### config.mk
export PLATFORM = ihp-sg13g2
export DESIGN_NAME = fp_add_seq
export DESIGN_NICKNAME = d
export VERILOG_FILES = /design/src/rtl/fp_pkg.sv /design/src/rtl/fp_unpack.sv /design/src/rtl/fp_add_seq.sv
export SDC_FILE = /design/constraint.sdc
export NUM_CORES = 1
export LEC_CHECK = 0
export ABC_CLOCK_PERIOD_IN_PS = 4380
export BUFFER_PORTS_ARGS = -buffer_cell sg13g2_buf_4
export CAP_MARGIN = 40
export CORE_AREA = 22 22 245 248
export CTS_CLUSTER_DIAMETER = 80
export DETAILED_ROUTE_END_ITERATION = 7
export DIE_AREA = 0 0 267 270
export PLACE_DENSITY = 0.73
export SETUP_SLACK_MARGIN = 0.2
export SKIP_LAST_GASP = 1
export SLEW_MARGIN = 20
export SYNTH_ARGS = -nofsm -noshare
export SYNTH_HDL_FRONTEND = slang
export SYNTH_HIERARCHICAL = 1
export SYNTH_SLANG_ARGS = --single-unit
### constraint.sdc
create_clock -name clk -period 4.38 [get_ports clk]
set_input_delay 0.876 -clock clk [delete_from_list [all_inputs] [get_ports clk]]
set_output_delay 0.876 -clock clk [all_outputs]
set_load 0.02 [all_outputs]
### src/rtl/fp_pkg.sv
// Shared definitions for the sequential single-precision adder:
// FSM state encoding, field widths and canonical constants.
package fp_pkg;

  typedef enum logic [2:0] {
    IDLE  = 3'd0,
    ALIGN = 3'd1,
    ADD   = 3'd2,
    NORM  = 3'd3,
    DONE  = 3'd4
  } fsm_state_t;

  localparam int          MANT_W      = 23;
  localparam logic [7:0]  EXP_MAX     = 8'd255;
  localparam logic [7:0]  ALIGN_LIMIT = 8'd26;
  localparam logic [31:0] QNAN        = 32'h7FC0_0000;
  localparam logic [31:0] POS_ZERO    = 32'h0000_0000;

  // Sign plus 24-bit mantissa with the hidden bit already inserted.
  typedef struct packed {
    logic              sign;
    logic [MANT_W:0]   mant;
  } fp_mant_t;

endpackage

### src/rtl/fp_unpack.sv
// Combinational operand unpacker: splits fields, inserts the hidden bit,
// flags zero/special operands and orders the pair by magnitude.
module fp_unpack
  import fp_pkg::*;
(
  input  logic [31:0] a_i,
  input  logic [31:0] b_i,
  output fp_mant_t    x_o,
  output fp_mant_t    y_o,
  output logic [7:0]  x_exp_o,
  output logic [7:0]  d_o,
  output logic        a_zero_o,
  output logic        b_zero_o,
  output logic        a_special_o,
  output logic        b_special_o
);

  logic [7:0]  a_exp;
  logic [7:0]  b_exp;
  logic [23:0] a_mant;
  logic [23:0] b_mant;
  logic        a_ge_b;

  always_comb begin
    a_exp  = a_i[30:23];
    b_exp  = b_i[30:23];
    a_mant = {1'b1, a_i[MANT_W-1:0]};
    b_mant = {1'b1, b_i[MANT_W-1:0]};
    // Exponent-then-fraction ordering equals magnitude ordering for normals.
    a_ge_b = (a_i[30:0] >= b_i[30:0]);

    a_zero_o    = (a_exp == 8'd0);
    b_zero_o    = (b_exp == 8'd0);
    a_special_o = (a_exp == EXP_MAX);
    b_special_o = (b_exp == EXP_MAX);

    if (a_ge_b) begin
      x_o.sign = a_i[31];
      x_o.mant = a_mant;
      y_o.sign = b_i[31];
      y_o.mant = b_mant;
      x_exp_o  = a_exp;
      d_o      = a_exp - b_exp;
    end else begin
      x_o.sign = b_i[31];
      x_o.mant = b_mant;
      y_o.sign = a_i[31];
      y_o.mant = a_mant;
      x_exp_o  = b_exp;
      d_o      = b_exp - a_exp;
    end
  end

endmodule

### src/rtl/fp_add_seq.sv
// Multi-cycle IEEE-754 single-precision adder, one FSM action per clock,
// truncating rounding and flush-to-zero of denormal operands.
module fp_add_seq
  import fp_pkg::*;
(
  input  logic        clk,
  input  logic        reset,
  input  logic        in_valid,
  output logic        in_ready,
  input  logic [31:0] A,
  input  logic [31:0] B,
  output logic        out_valid,
  input  logic        out_ready,
  output logic [31:0] result,
  output logic        busy,
  output fsm_state_t  state_o
);

  // Handshake: a transfer happens on a rising edge where valid and ready are
  // both high. in_ready is high only in IDLE; out_valid only in DONE, where
  // result stays frozen until out_ready is seen, then the FSM returns to IDLE.

  fsm_state_t  state_q,    state_d;
  logic        x_sign_q,   x_sign_d;
  logic        eff_sub_q,  eff_sub_d;
  logic [9:0]  x_exp_q,    x_exp_d;
  logic [23:0] x_mant_q,   x_mant_d;
  logic [23:0] y_mant_q,   y_mant_d;
  logic [7:0]  d_q,        d_d;
  logic [24:0] sum_q,      sum_d;
  logic [31:0] result_q,   result_d;

  fp_mant_t    un_x;
  fp_mant_t    un_y;
  logic [7:0]  un_x_exp;
  logic [7:0]  un_d;
  logic        a_zero, b_zero, a_special, b_special;

  fp_unpack u_unpack (
    .a_i         (A),
    .b_i         (B),
    .x_o         (un_x),
    .y_o         (un_y),
    .x_exp_o     (un_x_exp),
    .d_o         (un_d),
    .a_zero_o    (a_zero),
    .b_zero_o    (b_zero),
    .a_special_o (a_special),
    .b_special_o (b_special)
  );

  always_ff @(posedge clk) begin
    if (reset) begin
      state_q   <= IDLE;
      x_sign_q  <= 1'b0;
      eff_sub_q <= 1'b0;
      x_exp_q   <= '0;
      x_mant_q  <= '0;
      y_mant_q  <= '0;
      d_q       <= '0;
      sum_q     <= '0;
      result_q  <= '0;
    end else begin
      state_q   <= state_d;
      x_sign_q  <= x_sign_d;
      eff_sub_q <= eff_sub_d;
      x_exp_q   <= x_exp_d;
      x_mant_q  <= x_mant_d;
      y_mant_q  <= y_mant_d;
      d_q       <= d_d;
      sum_q     <= sum_d;
      result_q  <= result_d;
    end
  end

  always_comb begin
    state_d   = state_q;
    x_sign_d  = x_sign_q;
    eff_sub_d = eff_sub_q;
    x_exp_d   = x_exp_q;
    x_mant_d  = x_mant_q;
    y_mant_d  = y_mant_q;
    d_d       = d_q;
    sum_d     = sum_q;
    result_d  = result_q;

    unique case (state_q)
      IDLE: begin
        if (in_valid) begin
          if (a_special) begin
            result_d = A;
            state_d  = DONE;
          end else if (b_special) begin
            result_d = B;
            state_d  = DONE;
          end else if (a_zero && b_zero) begin
            result_d = POS_ZERO;
            state_d  = DONE;
          end else if (a_zero) begin
            result_d = B;
            state_d  = DONE;
          end else if (b_zero) begin
            result_d = A;
            state_d  = DONE;
          end else begin
            x_sign_d  = un_x.sign;
            eff_sub_d = un_x.sign ^ un_y.sign;
            x_exp_d   = {2'b00, un_x_exp};
            x_mant_d  = un_x.mant;
            d_d       = un_d;
            y_mant_d  = un_y.mant;
            if (un_d == 8'd0) begin
              state_d = ADD;
            end else if (un_d >= ALIGN_LIMIT) begin
              // Y is shifted entirely out; skip the long alignment walk.
              y_mant_d = '0;
              state_d  = ADD;
            end else begin
              state_d = ALIGN;
            end
          end
        end
      end
      ALIGN: begin
        y_mant_d = y_mant_q >> 1;
        d_d      = d_q - 8'd1;
        if (d_q == 8'd1) state_d = ADD;
      end
      ADD: begin
        if (eff_sub_q) sum_d = {1'b0, x_mant_q} - {1'b0, y_mant_q};
        else           sum_d = {1'b0, x_mant_q} + {1'b0, y_mant_q};
        state_d = NORM;
      end
      NORM: begin
        if (sum_q == 25'd0) begin
          result_d = POS_ZERO;
          state_d  = DONE;
        end else if (sum_q[24]) begin
          sum_d   = sum_q >> 1;
          x_exp_d = x_exp_q + 10'd1;
        end else if (!sum_q[23]) begin
          sum_d   = sum_q << 1;
          x_exp_d = x_exp_q - 10'd1;
          if (x_exp_q == 10'd1) begin
            result_d = {x_sign_q, 31'd0};
            state_d  = DONE;
          end
        end else begin
          if (x_exp_q >= {2'b00, EXP_MAX}) result_d = {x_sign_q, EXP_MAX, 23'd0};
          else                             result_d = {x_sign_q, x_exp_q[7:0], sum_q[22:0]};
          state_d = DONE;
        end
      end
      DONE: begin
        if (out_ready) state_d = IDLE;
      end
      default: state_d = IDLE;
    endcase
  end

  assign in_ready  = (state_q == IDLE);
  assign out_valid = (state_q == DONE);
  assign busy      = (state_q != IDLE);
  assign result    = result_q;
  assign state_o   = state_q;

endmodule

==> qor.txt, run 1 <==
STA
--------------------------------------------------------------------------------
Endpoints failing hold                                                         0
Clock skew after layout                                               0.01037 ns
Final critical delay including setup and external delays                3.635 ns
Slew @ Worst Pin                                                       0.5206 ns
F_max                                                                 0.2751 GHz
Remaining max-slew budget at the tightest pin                             79.24%
Pins over their fanout limit                                                   1
Setup violations, final                                                        0
Unrepaired setup endpoints after global routing                            false
Final number of max-transition violations                                      0
Setup TNS                                                                   0 ns
Fraction of the cycle the final worst path needs                          82.99%

DIE
--------------------------------------------------------------------------------
Row Count                                                                     59
Number of placed I/O pins                                                    106
Starting density of the core                                              43.44%
Core Box Area                                                          49670 µm²
Die Wd                                                                    267 µm
Die area                                                               72090 µm²
DIE HEIGHT                                                                270 µm
Taps Inserted                                                                  0

YOSYS
--------------------------------------------------------------------------------
Cell types occupying the most area after synthesis                  sg13g2_dfrbpq_1 29%, sg13g2_nand2_1 7.9%, sg13g2_o21ai_1 7.4%
Yosys cell types                                                              36
Post-synth top area cell                                            sg13g2_dfrbpq_1
Sequential-to-total area share from yosys stat                            29.06%
Synth top area share                                                      29.06%
Flip-flop and latch count after synthesis                                    128
Ranking of synthesized cells by instance count                      235 x sg13g2_nand2_1, 175 x sg13g2_o21ai_1, 162 x sg13g2_nor2_1
Dominant register cell in the synthesized netlist                   sg13g2_dfrbpq_1
Synthesized area per cell                                              12.55 µm²
Synthesis warning total                                                        4
Top-count cell post-synth                                           sg13g2_nand2_1
Cells after Synth                                                           1719
Area of the mapped netlist                                             21580 µm²

STATUS
--------------------------------------------------------------------------------
Violations in the final reports                                     fanout limit
Run status                                                          finished, violations left

GLOBAL ROUTE
--------------------------------------------------------------------------------
Gr usage total                                                            9.820%
Vias in the first global route                                             12549
Number of antenna violations at the first check in global routing              0
Aggregate global routing overflow                                              0
Wire length of the first global-routing pass                            84370 µm
Pin count of the biggest net entering global routing                          17

PLACED DESIGN
--------------------------------------------------------------------------------
Port bufs                                                                    105
DPL Wire Length                                                         43680 µm
Routability Congestion                                                    0.5387

DRT
--------------------------------------------------------------------------------
Post-route DRC violation count                                                 0
Routed via count                                                           13121
Vias per cell                                                              6.584
Metal3 wirelength from detailed routing                                 23010 µm
Length of routed wiring on Metal2                                       28050 µm
Routed wire length                                                      54340 µm
Metal4 Routed Length                                                     3274 µm
DR iter-0 viols                                                              973
Number of nets still failing antenna checks after routing                      0
Routed wire length per instance                                         27.27 µm
Max layer used                                                            Metal5
Total iterations of the first detailed-routing run                             5

CTS
--------------------------------------------------------------------------------
Largest buffer count on any clock path                                         3
Reg clk slew, reported paths                                             0.03 ns
Clock tree from TritonCTS                                                   done
Post CTS Setup Buffer Count                                                    0
Quantity of gates resized following cts                                        0
Sink count of the clock tree                                                 128
Inserted Clock Buffers                                                        49
Hold buffers post-CTS                                                          0
CTS H-tree depth                                                               5
Clock root buffer master                                            sg13g2_buf_8
Worst-Skew Late Latency                                                  0.37 ns

SETUP PATH
--------------------------------------------------------------------------------
Required time of the critical path                                       4.62 ns
Crit path cell chain                                                buf_4 > inv_1 > a221oi_1 > a221oi_1 > nand4_1 > a21oi_1 > o21ai_1 > a22oi_1 > buf_2 > buf_1 > nand2_1 > and3_1 > nor3_1 > o21ai_1 > nor2_1 > buf_1 > buf_1 > a221oi_1 > nor2_1
Arr. time, crit path                                                     3.88 ns
Worst Path Class, Setup                                                in -> reg
Largest stage delay, worst path                                          0.30 ns
CP Capture Type                                                        flip-flop
Worst Reg-to-Reg Cells                                                        14
Category of the worst setup path launch point                          input pin
Worst-path cell with the longest stage delay                        sg13g2_buf_1
CP max FO                                                                      8
R2r setup slk                                                            0.91 ns

LAYOUT
--------------------------------------------------------------------------------
Net count reported at finish                                                2063
Inserted Diodes                                                                0
Finished Core Util                                                        50.62%
Combined area of the multi-input logic cells                           13350 µm²
Area growth syn-to-layout                                                 16.54%
Count of filler cells inserted in the layout                                2993
Fraction of final layout cells sized beyond drive strength 1              8.580%
Area taken by flip-flops and latches                                    6271 µm²

POWER
--------------------------------------------------------------------------------
Worst VDD drop                                                          6.424 mV
PnR Total Power                                                       0.006639 W
Static leakage power                                                     1653 nW
Power density cells                                                 264.0 nW/µm²

WORST HOLD PATH
--------------------------------------------------------------------------------
Worst hold path cell count                                                     2
Worst Hold Class                                                      reg -> reg

RUN
--------------------------------------------------------------------------------
Max capacitance violation total                                                0

-- stage by stage --
step	hold slack, ns	worst slack (ns)	cells	area (µm²)
finish	0.3010	0.7448	1993	25150
floorplan	0.2778	1.420	1847	22510
global placement	0.2876	0.5328	1944	23640
global route	0.3181	0.4356	1993	25150
CTS	0.3023	0.7894	1993	25150
detailed placement	0.2926	0.4004	1944	23640
-- metal layers --
metal / track usage (%) / vias to the layer above
Metal2: 25.44 / 6045
Metal4: 0.4342 / 2
Metal3: 14.68 / 549
Metal5: 0 / -
Metal1: - / 6525
-- where the power goes --
group / switching [W] / internal [W] / total (W)
combinational: 0.00181 / 0.00115 / 0.00296
sequential: 0.000200 / 0.00194 / 0.00214
clock: 0.000464 / 0.00108 / 0.00155
total: 0.00247 / 0.00416 / 0.00664
-- registers in the layout, indices dropped and copies added (netlist names) --
signal,count
x_mant_q,24
state_o,3
x_exp_q,10
y_mant_q,24
eff_sub_q,1
result,32
x_sign_q,1
d_q,8
sum_q,25
-- worst paths after layout --
kind                              startpoint      endpoint
worst max-delay path                    A[8]   y_mant_q[1]
worst max register to register   y_mant_q[5]     sum_q[23]
worst min register to register  x_mant_q[17]  x_mant_q[17]
worst min-delay path            x_mant_q[17]  x_mant_q[17]
-- logic make-up after synthesis --
family,Yosys count,share of synthesized area [%]
flops,128,29.06
simple gates,739,28.97
mux,48,4.112
other cells,2,0.06728
buf+inv,241,9.015
compound gates,476,23.05
xor+xnor,85,5.719
-- final cells by class --
cell class / count / area share, %
timing repair buffer: 263 / 10.63
clock buffer: 49 / 5.982
tie: 130 / 3.752
inverter: 75 / 1.623
sequential: 128 / 24.94
multi-input combinational: 1348 / 53.08
-- placed cells by master (no fill, tap or decap), types with 18 or more instances in the layout --
cell type,netlist,final
sg13g2_inv_1,75,75
sg13g2_mux2_1,39,39
sg13g2_nor2_1,162,162
sg13g2_buf_8,10,33
sg13g2_nor3_1,91,91
sg13g2_a22oi_1,40,40
sg13g2_xnor2_1,67,67
sg13g2_a21oi_1,147,147
sg13g2_a21o_1,20,20
sg13g2_dfrbpq_1,128,128
sg13g2_o21ai_1,175,175
sg13g2_nand2_1,235,235
sg13g2_nor2b_1,56,56
sg13g2_a221oi_1,94,94
sg13g2_nor4_1,26,26
sg13g2_tiehi,2,130
sg13g2_nand3_1,31,31
sg13g2_xor2_1,18,18
sg13g2_and2_1,25,25
sg13g2_nand2b_1,44,44
sg13g2_buf_4,6,105
sg13g2_buf_1,141,157
-- critical path, delay by kind of cell --
family / cells / cell delay (ns)
simple gates: 6 / 0.62
buf+inv: 6 / 1.12
compound gates: 7 / 1.24
No activity file was read; power rests on OpenSTA's default activity.
==> run 2, diff against run 1 <==
--- a/config.mk
+++ b/config.mk
@@ -5,7 +5,7 @@
 export SDC_FILE = /design/constraint.sdc
 export NUM_CORES = 1
 export LEC_CHECK = 0
-export ABC_CLOCK_PERIOD_IN_PS = 4380
+export ABC_CLOCK_PERIOD_IN_PS = 3400
 export BUFFER_PORTS_ARGS = -buffer_cell sg13g2_buf_4
 export CAP_MARGIN = 40
 export CORE_AREA = 22 22 245 248
==> constraint.sdc (replaced) <==
create_clock -name clk -period 3.4 [get_ports clk]
set_input_delay 0.68 -clock clk [delete_from_list [all_inputs] [get_ports clk]]
set_output_delay 0.68 -clock clk [all_outputs]
set_load 0.02 [all_outputs]
==> run 2 against run 1 <==
Effect of this change: the flow still finishes with violations (fanout limit); first-iteration DRC count rose by 4.8%; combinational power increased by 31%; clock power grew 29%; non-clock buffer count rose by 24; worst hold slack gained 0.0052 ns; global-route usage is essentially flat.
==> qor.txt, run 2 (synthesized netlist as in run 1, its figures left out) <==
DIE
--------------------------------------------------------------------------------
Die Wd                                                                    267 µm   unchanged
Die area                                                               72090 µm²   unchanged
DIE HEIGHT                                                                270 µm   unchanged
Row Count                                                                     59   unchanged
Taps Inserted                                                                  0   unchanged
Starting density of the core                                              43.44%   unchanged
Core Box Area                                                          49670 µm²   unchanged
Number of placed I/O pins                                                    106   unchanged

LAYOUT
--------------------------------------------------------------------------------
Final Non-Filler Cells                                                      2017   +1.2%
Number of flip-flops in the largest register                                  32   unchanged
Net count reported at finish                                                2087   +1.2%
Fraction of final layout cells sized beyond drive strength 1              9.271%   +0.69 points
Inserted Diodes                                                                0   unchanged
Most common library cell in the layout ignoring fill and taps       sg13g2_nand2_1
Combined area of the multi-input logic cells                           13360 µm²   about the same
Count of filler cells inserted in the layout                                2981   -0.40%
Finished Core Util                                                        51.08%   +0.46 points
Leading cell types in the layout, fill and taps excluded            235 x sg13g2_nand2_1, 175 x sg13g2_o21ai_1, 167 x sg13g2_buf_1
Area growth syn-to-layout                                                 17.59%
Area taken by flip-flops and latches                                    6271 µm²   unchanged

SETUP PATH
--------------------------------------------------------------------------------
CP Capture Type                                                        flip-flop
Category of the worst setup path launch point                          flip-flop
Worst-path cell with the longest stage delay                        sg13g2_or4_1
Required time of the critical path                                       3.62 ns   -1.00 ns
Crit path cell chain                                                or4_1 > nor2_1 > a221oi_1 > nor4_1 > nor3_2 > a21oi_1 > nand4_1 > a221oi_1 > buf_2 > nor2_1 > a221oi_1 > buf_1 > nor2_1 > a221oi_1 > nand3_1 > o21ai_1
Largest stage delay, worst path                                          0.31 ns   about the same
Worst Path Class, Setup                                               reg -> reg
CP max FO                                                                      7   -1
Dominant cell type by count on the critical path                    sg13g2_a221oi_1
Arr. time, crit path                                                     3.26 ns   -0.62 ns

GLOBAL ROUTE
--------------------------------------------------------------------------------
Gr usage total                                                            9.775%   -0.045 points
Aggregate global routing overflow                                              0   unchanged
Pin count of the biggest net entering global routing                          17   unchanged
Number of antenna violations at the first check in global routing              0   unchanged
Vias in the first global route                                             12497   -0.41%
Wire length of the first global-routing pass                            84120 µm   -0.30%

DRT
--------------------------------------------------------------------------------
DR iter-0 viols                                                             1020   +4.8%
Routed wire length                                                      54520 µm   +0.33%
Total iterations of the first detailed-routing run                             5   unchanged
Routed wire length per instance                                         27.03 µm   -0.87%
Number of nets still failing antenna checks after routing                      0   unchanged
Routed via count                                                           13223   +0.78%
Vias per cell                                                              6.556   -0.42%
Post-route DRC violation count                                                 0   unchanged

STATUS
--------------------------------------------------------------------------------
Violations in the final reports                                     fanout limit
Run status                                                          finished, violations left

POWER
--------------------------------------------------------------------------------
Static leakage power                                                     1647 nW   -0.38%
Worst VDD drop                                                          16.19 mV   +150%
Power density cells                                                 340.4 nW/µm²   +29%

STA
--------------------------------------------------------------------------------
F_max                                                                 0.3293 GHz
Worst hold slack across all endpoints                                  0.3062 ns   +0.005191 ns
Final critical delay including setup and external delays                3.037 ns
Unrepaired setup endpoints after global routing                             true
Clock skew after layout                                               0.03392 ns   +0.02355 ns
Slew @ Worst Pin                                                       0.5229 ns   +0.002385 ns
Pins over their fanout limit                                                   1   unchanged
Final number of max-transition violations                                      0   unchanged
Setup violations, final                                                        0   unchanged
Fraction of the cycle the final worst path needs                          89.31%
Remaining max-slew budget at the tightest pin                             79.14%   -0.095 points
Setup TNS                                                                   0 ns   unchanged
Endpoints failing hold                                                         0   unchanged
Final worst setup slack                                                0.3633 ns   -0.3815 ns

CTS
--------------------------------------------------------------------------------
Inserted Clock Buffers                                                        49   unchanged
Clock root buffer master                                            sg13g2_buf_8
Worst-Skew Late Latency                                                  0.39 ns   +0.02 ns
Clock tree from TritonCTS                                                   done
CTS H-tree depth                                                               5   unchanged
Hold buffers post-CTS                                                          0   unchanged
Sink count of the clock tree                                                 128   unchanged
Largest buffer count on any clock path                                         3   unchanged
Reg clk slew, reported paths                                             0.02 ns   about the same

PLACED DESIGN
--------------------------------------------------------------------------------
Placement-stage worst setup slack                                     0.04927 ns   -0.3511 ns
DPL Wire Length                                                         43410 µm   -0.62%
Port bufs                                                                    105   unchanged
Cell count after placement                                                  1960   +0.82%
Routability Congestion                                                    0.5439   +0.97%

WORST HOLD PATH
--------------------------------------------------------------------------------
Worst Hold Class                                                      reg -> reg

RUN
--------------------------------------------------------------------------------
Max capacitance violation total                                                0   unchanged

==> run 2: layout make-up <==
class	instances	area share [%]
multi-input cells	1348	52.65
flip-flops and latches	128	24.71
repair buffers	287	11.38
clock buffers	49	5.928
tie cells	130	3.719
inverters	75	1.609
==> run 2: power breakdown <==
part | switching (W) | internal, W | total, W
Combinational | 0.00235 | 0.00153 | 0.00389
Sequential | 0.000260 | 0.00250 | 0.00276
Clock | 0.000601 | 0.00139 | 0.00200
==> run 2: worst max-delay path: cells and delay by family (launching register included) <==
family / cells / cell delay (ns)
flip-flops: 1 / 0.24
AO/OA/AOI/OAI: 6 / 0.99
buffers and inverters: 2 / 0.32
AND/OR/NAND/NOR: 8 / 1.34
==> run 2: repair_timing <==
action / 4_1_cts / 5_1_grt
resized for setup: 0 / 4
setup buffers: 0 / 8
setup endpoints to repair: 0 / 17
==> run 2: worst paths after layout <==
path,start,slack [ns],cells past startpoint,to
max,y_mant_q[2],0.36,16,sum_q[24]
min,result[4],0.31,2,result[4]
max reg2reg,y_mant_q[2],0.36,16,sum_q[24]
min reg2reg,result[4],0.31,2,result[4]
==> run 2: through the flow <==
step / total power [W] / instance area, µm²
floorplan: 0.005538 / 22510
global placement: 0.006471 / 23790
detailed placement: 0.006537 / 23790
CTS: 0.008559 / 25290
global route: 0.009162 / 25370
finish: 0.008638 / 25370
==> run 2: metal layers <==
metal   part of all wire, %  global-route usage [%]  wire, µm
Metal2                   51                   25.62     28030
Metal3                   43                   14.54     23220
Metal4                  6.0                  0.2291      3255
Metal5                0.018                       0        10
==> run 3, diff against run 2 <==
--- a/config.mk
+++ b/config.mk
@@ -5,14 +5,15 @@
 export SDC_FILE = /design/constraint.sdc
 export NUM_CORES = 1
 export LEC_CHECK = 0
-export ABC_CLOCK_PERIOD_IN_PS = 3400
+export ABC_AREA = 1
+export ABC_CLOCK_PERIOD_IN_PS = 3100
 export BUFFER_PORTS_ARGS = -buffer_cell sg13g2_buf_4
 export CAP_MARGIN = 40
-export CORE_AREA = 22 22 245 248
+export CORE_AREA = 22 22 227 230
 export CTS_CLUSTER_DIAMETER = 80
 export DETAILED_ROUTE_END_ITERATION = 7
-export DIE_AREA = 0 0 267 270
-export PLACE_DENSITY = 0.73
+export DIE_AREA = 0 0 249 252
+export PLACE_DENSITY_LB_ADDON = 0.1
 export SETUP_SLACK_MARGIN = 0.2
 export SKIP_LAST_GASP = 1
 export SLEW_MARGIN = 20
==> constraint.sdc (replaced) <==
create_clock -name clk -period 3.1 [get_ports clk]
set_input_delay 0.62 -clock clk [delete_from_list [all_inputs] [get_ports clk]]
set_output_delay 0.62 -clock clk [all_outputs]
set_load 0.02 [all_outputs]
==> run 3 against run 2 <==
Effect of this change: the run still ends with fanout limit unresolved; synthesized cell count fell by 13%; via count decreased by 17%; global-route usage hardly changed; sequential share of layout area up 2.9 points; non-clock buffer count decreased by 17; final cell count is 8.1% lower; critical endpoint unchanged; largest cell class unchanged.
==> qor.txt, run 3 <==
DRT
--------------------------------------------------------------------------------
DR iter-0 viols                                                              578   -43%
Routed via count                                                           10941   -17%
Metal4 Routed Length                                                     1896 µm   -42%
Vias per cell                                                              5.904   -9.9%
Routed wire length                                                      47010 µm   -14%
Routed wire length per instance                                         25.37 µm   -6.1%
Post-route DRC violation count                                                 0   unchanged
Number of nets still failing antenna checks after routing                      0   unchanged
Metal3 wirelength from detailed routing                                 21660 µm   -6.7%
Total iterations of the first detailed-routing run                             4   -1
Length of routed wiring on Metal2                                       23440 µm   -16%

LAYOUT
--------------------------------------------------------------------------------
Fraction of final layout cells sized beyond drive strength 1              13.49%   +4.2 points
Most common library cell in the layout ignoring fill and taps       sg13g2_nand2_1
Leading cell types in the layout, fill and taps excluded            217 x sg13g2_nand2_1, 186 x sg13g2_inv_1, 180 x sg13g2_o21ai_1
Count of filler cells inserted in the layout                                2512   -16%
Cell area after layout                                                 22700 µm²   -11%
Net count reported at finish                                                1923   -7.9%
Area growth syn-to-layout                                                 24.18%
Number of flip-flops in the largest register                                  32   unchanged
Inserted Diodes                                                                0   unchanged
Finished Core Util                                                        54.38%   +3.3 points

PLACED DESIGN
--------------------------------------------------------------------------------
DPL Wire Length                                                         38160 µm   -12%
Cell area reported after detailed placement                            20920 µm²   -12%
Port bufs                                                                    105   unchanged
Routability Congestion                                                    0.4970   -8.6%

POWER
--------------------------------------------------------------------------------
Power density cells                                                 385.7 nW/µm²   +13%
Static leakage power                                                     1296 nW   -21%
Worst VDD drop                                                          17.52 mV   +8.2%

DIE
--------------------------------------------------------------------------------
DIE HEIGHT                                                                252 µm   -6.7%
Core Box Area                                                          41740 µm²   -16%
Number of placed I/O pins                                                    106   unchanged
Starting density of the core                                              43.79%   +0.35 points
Taps Inserted                                                                  0   unchanged
Row Count                                                                     54   -8.5%
Die Wd                                                                    249 µm   -6.7%
Die area                                                               62750 µm²   -13%

YOSYS
--------------------------------------------------------------------------------
Synth top area share                                                      34.31%   +5.2 points
Cell types occupying the most area after synthesis                  sg13g2_dfrbpq_1 34%, sg13g2_o21ai_1 8.9%, sg13g2_a21oi_1 8.9%
Post-synth top area cell                                            sg13g2_dfrbpq_1
Flip-flop and latch count after synthesis                                    128   unchanged
Synthesis warning total                                                        4   unchanged
Top-count cell post-synth                                           sg13g2_nand2_1
Dominant register cell in the synthesized netlist                   sg13g2_dfrbpq_1
Sequential-to-total area share from yosys stat                            34.31%   +5.2 points
Synthesized area per cell                                              12.23 µm²   -2.6%
Cells after Synth                                                           1495   -13%
Yosys cell types                                                              34   -5.6%
Area of the mapped netlist                                             18280 µm²   -15%
Ranking of synthesized cells by instance count                      221 x sg13g2_nand2_1, 189 x sg13g2_inv_1, 180 x sg13g2_o21ai_1

SETUP PATH
--------------------------------------------------------------------------------
Required time of the critical path                                       3.33 ns   -0.29 ns
Worst-path cell with the longest stage delay                        sg13g2_dfrbpq_2
CP max FO                                                                      4   -3
Dominant cell type by count on the critical path                    sg13g2_nand2_2
Category of the worst setup path launch point                          flip-flop
Worst Path Class, Setup                                               reg -> reg
Largest stage delay, worst path                                          0.19 ns   -0.12 ns
Arr. time, crit path                                                     3.16 ns   -0.10 ns
CP Capture Type                                                        flip-flop

CTS
--------------------------------------------------------------------------------
Largest buffer count on any clock path                                         3   unchanged
Reg clk slew, reported paths                                             0.03 ns   about the same
Sink count of the clock tree                                                 128   unchanged
Inserted Clock Buffers                                                        49   unchanged
Worst-Skew Late Latency                                                  0.37 ns   -0.02 ns
Clock root buffer master                                            sg13g2_buf_8
Clock tree from TritonCTS                                                   done
CTS H-tree depth                                                               5   unchanged

GLOBAL ROUTE
--------------------------------------------------------------------------------
Vias in the first global route                                             10839   -13%
Highest-utilization routing layer at the global route stage               Metal2
Metal3 demand-to-capacity share in global routing                         16.38%   +1.8 points
Global routing Metal2 resource utilization                                23.27%   -2.3 points
Pin count of the biggest net entering global routing                          17   unchanged
Aggregate global routing overflow                                              0   unchanged
Metal4 routing resource usage after global routing                       0.2126%   -0.016 points
Gr usage total                                                            9.801%   +0.026 points
Wire length of the first global-routing pass                            71690 µm   -15%
Number of antenna violations at the first check in global routing              0   unchanged

STA
--------------------------------------------------------------------------------
Worst hold slack across all endpoints                                  0.2935 ns   -0.01268 ns
Clock skew after layout                                               0.01376 ns   -0.02015 ns
Fraction of the cycle the final worst path needs                          94.43%   +5.1 points
Endpoints failing hold                                                         0   unchanged
Remaining max-slew budget at the tightest pin                             79.08%   about the same
Setup violations, final                                                        0   unchanged
Unrepaired setup endpoints after global routing                             true
Final critical delay including setup and external delays                2.927 ns   -0.1095 ns
Final number of max-transition violations                                      0   unchanged
Slew @ Worst Pin                                                       0.5247 ns   +0.001720 ns
Pins over their fanout limit                                                   1   unchanged
F_max                                                                 0.3416 GHz   +3.7%

RUN
--------------------------------------------------------------------------------
Max capacitance violation total                                                0   unchanged

STATUS
--------------------------------------------------------------------------------
Run status                                                          finished, violations left
Violations in the final reports                                     fanout limit

WORST HOLD PATH
--------------------------------------------------------------------------------
Worst Hold Class                                                      reg -> reg

run 3: routing by layer:
layer	share of wire (%)	vias to the layer above
Metal5	0.011	-
Metal3	46	313
Metal4	4.0	2
Metal2	50	4887
Metal1	-	5739
run 3: final timing paths:
path | depth (start not counted) | to | slack, ns | startpoint
setup / recovery | 31 | sum_q[24] | 0.17 | y_mant_q[1]
hold / removal | 2 | result[31] | 0.29 | result[31]
setup reg to reg | 31 | sum_q[24] | 0.17 | y_mant_q[1]
hold reg to reg | 2 | result[31] | 0.29 | result[31]
run 3: cells by family after synthesis:
group	after synthesis	share of synthesized area, %
AO/OA/AOI/OAI	467	25.32
XOR/XNOR	48	3.812
buffers and inverters	290	10.80
flip-flops	128	34.31
other	2	0.07942
AND/OR/NAND/NOR	560	25.67
run 3: through the flow:
step | setup TNS, ns | instances | setup slack [ns] | power (W)
global placement | 0 | 1774 | 0.1669 | 0.006325
finish | 0 | 1853 | 0.1728 | 0.008754
detailed placement | 0 | 1774 | 0.1033 | 0.006366
floorplan | 0 | 1623 | 0.5808 | 0.005356
global route | -0.4236 | 1853 | -0.1086 | 0.009311
CTS | 0 | 1825 | 0.2047 | 0.008575
run 3: worst max-delay path, delay by kind of cell, from the launching register on:
family / cells / cell delay (ns)
AOI/OAI and AO/OA: 3 / 0.30
xor gates and xnor gates: 1 / 0.18
buffers and inverters: 6 / 0.41
DFF: 1 / 0.19
and+or+nand+nor: 21 / 1.71
run 3: timing repair:
action                     CTS  global route
setup endpoints to repair    2            13
pin swaps                    3            26
setup buffers                2            28
resized for setup            1            19
hold buffers                 0             0
run 3: report_power, final:
group / internal [W] / switching, W
Combinational: 0.00133 / 0.00220
Sequential: 0.00281 / 0.000228
Clock: 0.00153 / 0.000657
run 3: area by class of cell:
cell class	instances	area [µm²]	share of cell area [%]
tie cells	130	943.5	4.157
inverters	201	1136	5.004
clock buffers	49	1504	6.627
multi-input cells	1075	10070	44.36
repair buffers	270	2772	12.21
flip-flops and latches	128	6274	27.64
